<file path="src/rtl/inst_fetch.sv">
// Instruction fetch stage: PC, i-cache miss tracking, branch and
// exception redirects, and a circular instruction queue for decode.
module inst_fetch #(
  parameter int ADDR_WIDTH = 32,
  parameter int INST_WIDTH = 32,
  parameter int QUEUE_DEPTH = 16,
  parameter logic [ADDR_WIDTH-1:0] RESET_PC = '0
) (
  input  logic                  clk_in,
  input  logic                  rst_in,
  input  logic                  rdy_in,
  output logic                  if_icache_en_out,
  output logic [ADDR_WIDTH-1:0] if_icache_inst_addr_out,
  input  logic                  icache_if_rdy_in,
  input  logic                  icache_if_miss_in,
  input  logic [INST_WIDTH-1:0] icache_if_inst_inst_in,
  input  logic                  redirect_en_in,
  input  logic [ADDR_WIDTH-1:0] redirect_pc_in,
  input  logic                  dec_ready_in,
  output logic                  iq_valid_out,
  output logic [INST_WIDTH-1:0] iq_inst_out,
  output logic [ADDR_WIDTH-1:0] iq_pc_out
);

  localparam int PW = $clog2(QUEUE_DEPTH);
  localparam logic [PW:0] DEPTH = (PW+1)'(QUEUE_DEPTH);

  typedef enum logic {S_FETCH, S_WAIT} state_t;

  typedef struct packed {
    logic [ADDR_WIDTH-1:0] pc;
    logic [INST_WIDTH-1:0] inst;
  } iq_entry_t;

  state_t                state;
  logic [ADDR_WIDTH-1:0] pc;
  logic [ADDR_WIDTH-1:0] pend_pc;
  logic                  pend;
  logic [PW-1:0]         head;
  logic [PW-1:0]         tail;
  logic [PW:0]           count;
  iq_entry_t             mem [QUEUE_DEPTH];
  iq_entry_t             head_e;

  logic full;
  logic hit;
  logic miss;
  logic pop;
  logic redir_now;
  logic redir_late;

  assign full = (count == DEPTH);
  assign iq_valid_out = (count != '0);

  assign if_icache_en_out = rdy_in & ~rst_in & ~full
                          & ~pend & ~redirect_en_in;
  assign if_icache_inst_addr_out = pc;

  assign hit  = if_icache_en_out & icache_if_rdy_in & ~icache_if_miss_in;
  assign miss = if_icache_en_out & icache_if_rdy_in & icache_if_miss_in;
  assign pop  = iq_valid_out & dec_ready_in & rdy_in & ~redirect_en_in;

  // A redirect may only move the pc while no refill is in flight.
  assign redir_now = redirect_en_in & rdy_in & icache_if_rdy_in
                   & (state == S_FETCH);
  assign redir_late = ~redirect_en_in & pend & rdy_in & icache_if_rdy_in;

  assign head_e = mem[head];
  assign iq_inst_out = iq_valid_out ? head_e.inst : '0;
  assign iq_pc_out = iq_valid_out ? head_e.pc : '0;

  always_ff @(posedge clk_in or posedge rst_in) begin
    if (rst_in) begin
      state   <= S_FETCH;
      pc      <= RESET_PC;
      pend    <= 1'b0;
      pend_pc <= '0;
      head    <= '0;
      tail    <= '0;
      count   <= '0;
    end else if (redirect_en_in) begin
      head  <= '0;
      tail  <= '0;
      count <= '0;
      if (redir_now) begin
        pc    <= redirect_pc_in;
        pend  <= 1'b0;
        state <= S_FETCH;
      end else begin
        pend    <= 1'b1;
        pend_pc <= redirect_pc_in;
      end
    end else if (rdy_in) begin
      if (redir_late) begin
        pc    <= pend_pc;
        pend  <= 1'b0;
        state <= S_FETCH;
      end else if (hit) begin
        pc    <= pc + ADDR_WIDTH'(4);
        state <= S_FETCH;
      end else if (miss) begin
        state <= S_WAIT;
      end
      if (hit)
        tail <= tail + PW'(1);
      if (pop)
        head <= head + PW'(1);
      if (hit && !pop)
        count <= count + (PW+1)'(1);
      else if (pop && !hit)
        count <= count - (PW+1)'(1);
    end
  end

  always_ff @(posedge clk_in) begin
    if (hit)
      mem[tail] <= '{pc: pc, inst: icache_if_inst_inst_in};
  end

endmodule
</file>
<file path="config.mk">
export PLATFORM = ihp-sg13g2
export DESIGN_NAME = inst_fetch
export DESIGN_NICKNAME = d
export VERILOG_FILES = /design/src/rtl/inst_fetch.sv
export SDC_FILE = /design/constraint.sdc
export NUM_CORES = 1
export LEC_CHECK = 0
export BUFFER_PORTS_ARGS = -buffer_cell sg13g2_buf_2
export CAP_MARGIN = 20
export CELL_PAD_IN_SITES_DETAIL_PLACEMENT = 0
export CELL_PAD_IN_SITES_GLOBAL_PLACEMENT = 1
export CORE_MARGIN = 25
export CORE_UTILIZATION = 40
export DETAILED_ROUTE_END_ITERATION = 8
export PLACE_DENSITY = 0.76
export SYNTH_ARGS = -nofsm -noshare
export SYNTH_HDL_FRONTEND = slang
export SYNTH_SLANG_ARGS = --single-unit
</file>
<file path="constraint.sdc">
create_clock -name clk_in -period 1.9 [get_ports clk_in]
set_clock_uncertainty 0.05 [all_clocks]
set_input_delay 0.095 -clock clk_in [delete_from_list [all_inputs] [get_ports clk_in]]
set_output_delay 0.095 -clock clk_in [all_outputs]
set_load 0.1 [all_outputs]
</file>
==> summary.md <==
| Metric | Value |
|---|---|
| Pre-antenna DRT Iters | `4` |
| Total track usage | `8.09%` |
| Sw frac | `18.5%` |
| DIE HEIGHT | `between 500 and 600 um` |
| Clock power frac | `36.9%` |
| Combinational fraction of design power | `9.9%` |
| WL per Instance | `36.2 um` |
| Core Box Area | `240000 um^2` |
| DR vias/cell | `6.02` |
| RD Place Congestion | `between 0.5 and 0.6` |
| Worst path cell trace | `buf_2 > buf_4 > mux4_1 > mux4_1 > and2_1 > buf_16` |
| H-tree levels | `5` |
| Power consumption | `60.8 mW` |
| Fin util | `around half` |
| Beginning of the critical path | `head[2]` |
| Post-DP HPWL | `~140 mm` |
| Initial drt markers | `between 1000 and 1500` |
| CP required | `approximately 1.8 ns` |
| Worst-path clk slew | `0.03 ns` |
| Overflow after GRT | `0` |
| Failing checks | `fanout limit, setup timing` |
| Yosys warns | `1` |
| Crit Path Category | `register to primary output` |
| Crit Reg-Reg Startpoint | `count[0]` |
| Worst-path fanout max | `8` |
| Number of max-cap violations | `0` |
| WP depth | `6` |
| Rel. slew slack | `82.6%` |
| Final Hold Viols | `0` |
| Cell with the most instances after synthesis | `mux2_1` |
| Max-fanout violation count | `1` |
| Rows | `roughly 130` |
| RSZ-0062 raised after global routing | `true` |
| Most used cell, CP | `mux4_1` |
| Clk sink count | `1103` |
| Worst reg2reg setup slack | `around 0.10 ns` |
| Ys flop type | `dfrbpq_1` |
| CTS buffer count | `187` |
| Largest net degree at the start of global routing | `17` |
| FF-to-FF End | `state` |
| Worst-margin pin slew | `0.435 ns` |
| Peak VDD IR | `10.7 mV` |
| Max clock buf depth | `4` |
| Setup TNS | `-0.665 ns` |
| Max Transition Viols Final | `0` |
| FF-to-FF path depth | `10` |
| CP startpoint kind | `register` |
| Root Driver | `buf_16` |
| Post-synth cell types | `36` |
| FMAX | `510 MHz` |
| Largest cells by area after synthesis | `dfrbpq_1 (56%), mux2_1 (21%), mux4_1 (11%)` |
| Final ANT Viol Nets | `0` |
| Final cell count without fillers | `roughly 5200` |
| WL Metal3 | `91.3 mm` |
| Hold crit path type | `primary input to register` |
| Width of the die | `between 500 and 600 um` |
| First-pass GRT wire length | `277 mm` |
| Register share of total power | `53.2%` |
| Largest area contributor in the synthesized netlist | `dfrbpq_1` |
| CP top delay family | `multiplexers` |
| NetSw | `11.3 mW` |
| Detailed-route via count | `31200` |
| Int Pwr | `49.5 mW` |
| Net count, final | `between 5000 and 6000` |
| Worst skew pair latency | `0.42 ns` |
| Fillers | `12300` |
| Syn_area_per_cell | `27.5 um^2` |
| Tmin final | `about 2.0 ns` |
| Crit share post-route | `103%` |
| Well Taps | `0` |
| IO Pins | `roughly 170` |
| CTS tree | `done` |
| Seq/Total Area, Yosys | `55.7%` |
| Routed wire length | `approximately 190 mm` |
| Number of global-route vias before repair | `between 30000 and 40000` |
| End point of the critical path | `iq_pc_out[15]` |
| CP endpoint kind | `primary output` |
| WL Metal2 | `94.7 mm` |
| Outcome | `finished with violations` |
| Worst path slowest cell | `mux4_1` |
| Top-area cell type share of the netlist area | `55.7%` |
| Placed cells | `~5000` |
| List of most frequent post-synthesis cells | `mux2_1 (1127), dfrbpq_1 (1103), mux4_1 (269)` |
| Cells after synthesis | `3521` |
| Final setup violation count | `26` |
| Pwr dens | `around 510 nW/um^2` |
| Critical path arrival | `1.82 ns` |
| Mapped cell area | `between 90000 and 100000 um^2` |
| #FFs+latches synth | `between 1000 and 1500` |
| Initial antenna violation count | `2` |
| # DRC | `0` |
| Buf/Inv on CP | `3` |
| Share of layout cells above drive strength 1 | `between 10% and 20%` |
| Leak | `roughly 8500 nW` |
| Final WS setup | `-0.0625 ns` |
| Initial Util | `around two fifths` |
| Die area | `294000 um^2` |
| Worst path max stage delay | `0.27 ns` |
| WL Metal4 | `1.70 mm` |
| Synth-to-Final Area Change | `23.9%` |
| Port bufs | `between 150 and 200` |
==> cell type report <==
type	instances	area (um^2)	area share (%)
flip-flops and latches	1103	54000	45.0
multi-input cells	1939	36300	30.2
repair buffers	873	13200	11.0
clock buffers	197	8940	7.44
tie cells	1024	7430	6.19
inverters	40	218	0.181
clock inverters	1	5.44	0.00453
diodes	1	5.44	0.00453
==> layer usage <==
metal   track usage [%]  share of wire (%)
Metal5                0             0.0080
Metal4           0.0418               0.90
Metal3             14.4                 49
Metal2             18.2                 50
==> power groups by stage <==
stage / Clock (mW) / Combinational [mW] / Sequential (mW)
after floorplan: 0 / 3.25 / 33.0
after detailed placement: 0 / 5.71 / 32.6
after CTS: 22.5 / 6.03 / 32.3
after global routing: 23.4 / 6.49 / 32.4
final: 22.4 / 6.02 / 32.3
after global placement: 0 / 5.68 / 32.6
==> sequential cells by signal, indices dropped and copies added, names as in the netlist <==
name                     count
mem                       1024
pend_pc                     32
if_icache_inst_addr_out     32
count                        5
pend                         1
state                        1
head                         4
tail                         4
==> kinds of logic (layout without fill, tap and decap cells) <==
kind of cell	Yosys count	in the layout	share of synthesized area, %
buf+inv	478	1111	7.09
flops	1103	1103	55.7
simple gates	322	322	3.09
xor+xnor	17	17	0.254
mux	1396	1396	31.7
compound gates	204	204	2.19
other cells	1	1025	0.00748
==> per-stage QoR <==
step                      cell area (um^2)  hold WS, ns  worst slack (ns)
after floorplan                     105000        0.141            0.0968
after global placement              108000        0.221            -0.103
after detailed placement            108000        0.226           -0.0785
after CTS                           120000       0.0516            -0.201
after global routing                120000       0.0730            -0.261
final                               120000        0.170           -0.0625
==> layout by cell type, fill, tap and decap left out, types with 5 or more instances in the layout <==
| master | n |
|---|---|
| and3_1 | 6 |
| nor3_1 | 9 |
| nand3_1 | 23 |
| buf_16 | 305 |
| inv_1 | 41 |
| a21o_1 | 9 |
| nand3b_1 | 5 |
| nor3_2 | 17 |
| dlygate4sd3_1 | 70 |
| mux4_1 | 269 |
| and2_2 | 40 |
| and4_1 | 10 |
| nor4_2 | 6 |
| a221oi_1 | 32 |
| mux2_1 | 1127 |
| nor4_1 | 6 |
| o21ai_1 | 60 |
| nand4_1 | 25 |
| tiehi | 1024 |
| nor2_2 | 5 |
| nand2_1 | 50 |
| a22oi_1 | 39 |
| xnor2_1 | 14 |
| nand2b_1 | 26 |
| and2_1 | 24 |
| nor2_1 | 45 |
| buf_2 | 219 |
| buf_1 | 343 |
| buf_4 | 53 |
| dfrbpq_1 | 1099 |
| or2_1 | 9 |
| a21oi_1 | 60 |
| buf_8 | 80 |
==> how the worst min path moves through the flow <==
stage                       startpoint  depth (start not counted)     endpoint
detailed placement  redirect_pc_in[18]                          3  pend_pc[18]
floorplan           redirect_pc_in[12]                          2  pend_pc[12]
finish                          rdy_in                          4         pend
global route                    rdy_in                          4         pend
CTS                             rdy_in                          4         pend
global placement    redirect_pc_in[12]                          3  pend_pc[12]
==> worst min-delay path, stage by stage <==
cell and delay [ns]:
buf_2 0.06, buf_1 0.21, nand2_1 0.09, a21o_1 0.11
==> timing repair <==
| action | CTS | global route |
|---|---|---|
| pin swaps | 46 | 37 |
| setup buffers | 17 | 21 |
| cloned | 0 | 0 |
| setup endpoints to repair | 103 | 124 |
| gates resized for setup | 216 | 53 |
| hold buffers | 70 | 0 |
| hold endpoints to repair | 408 | 0 |
No activity file was read; power rests on OpenSTA's default activity.
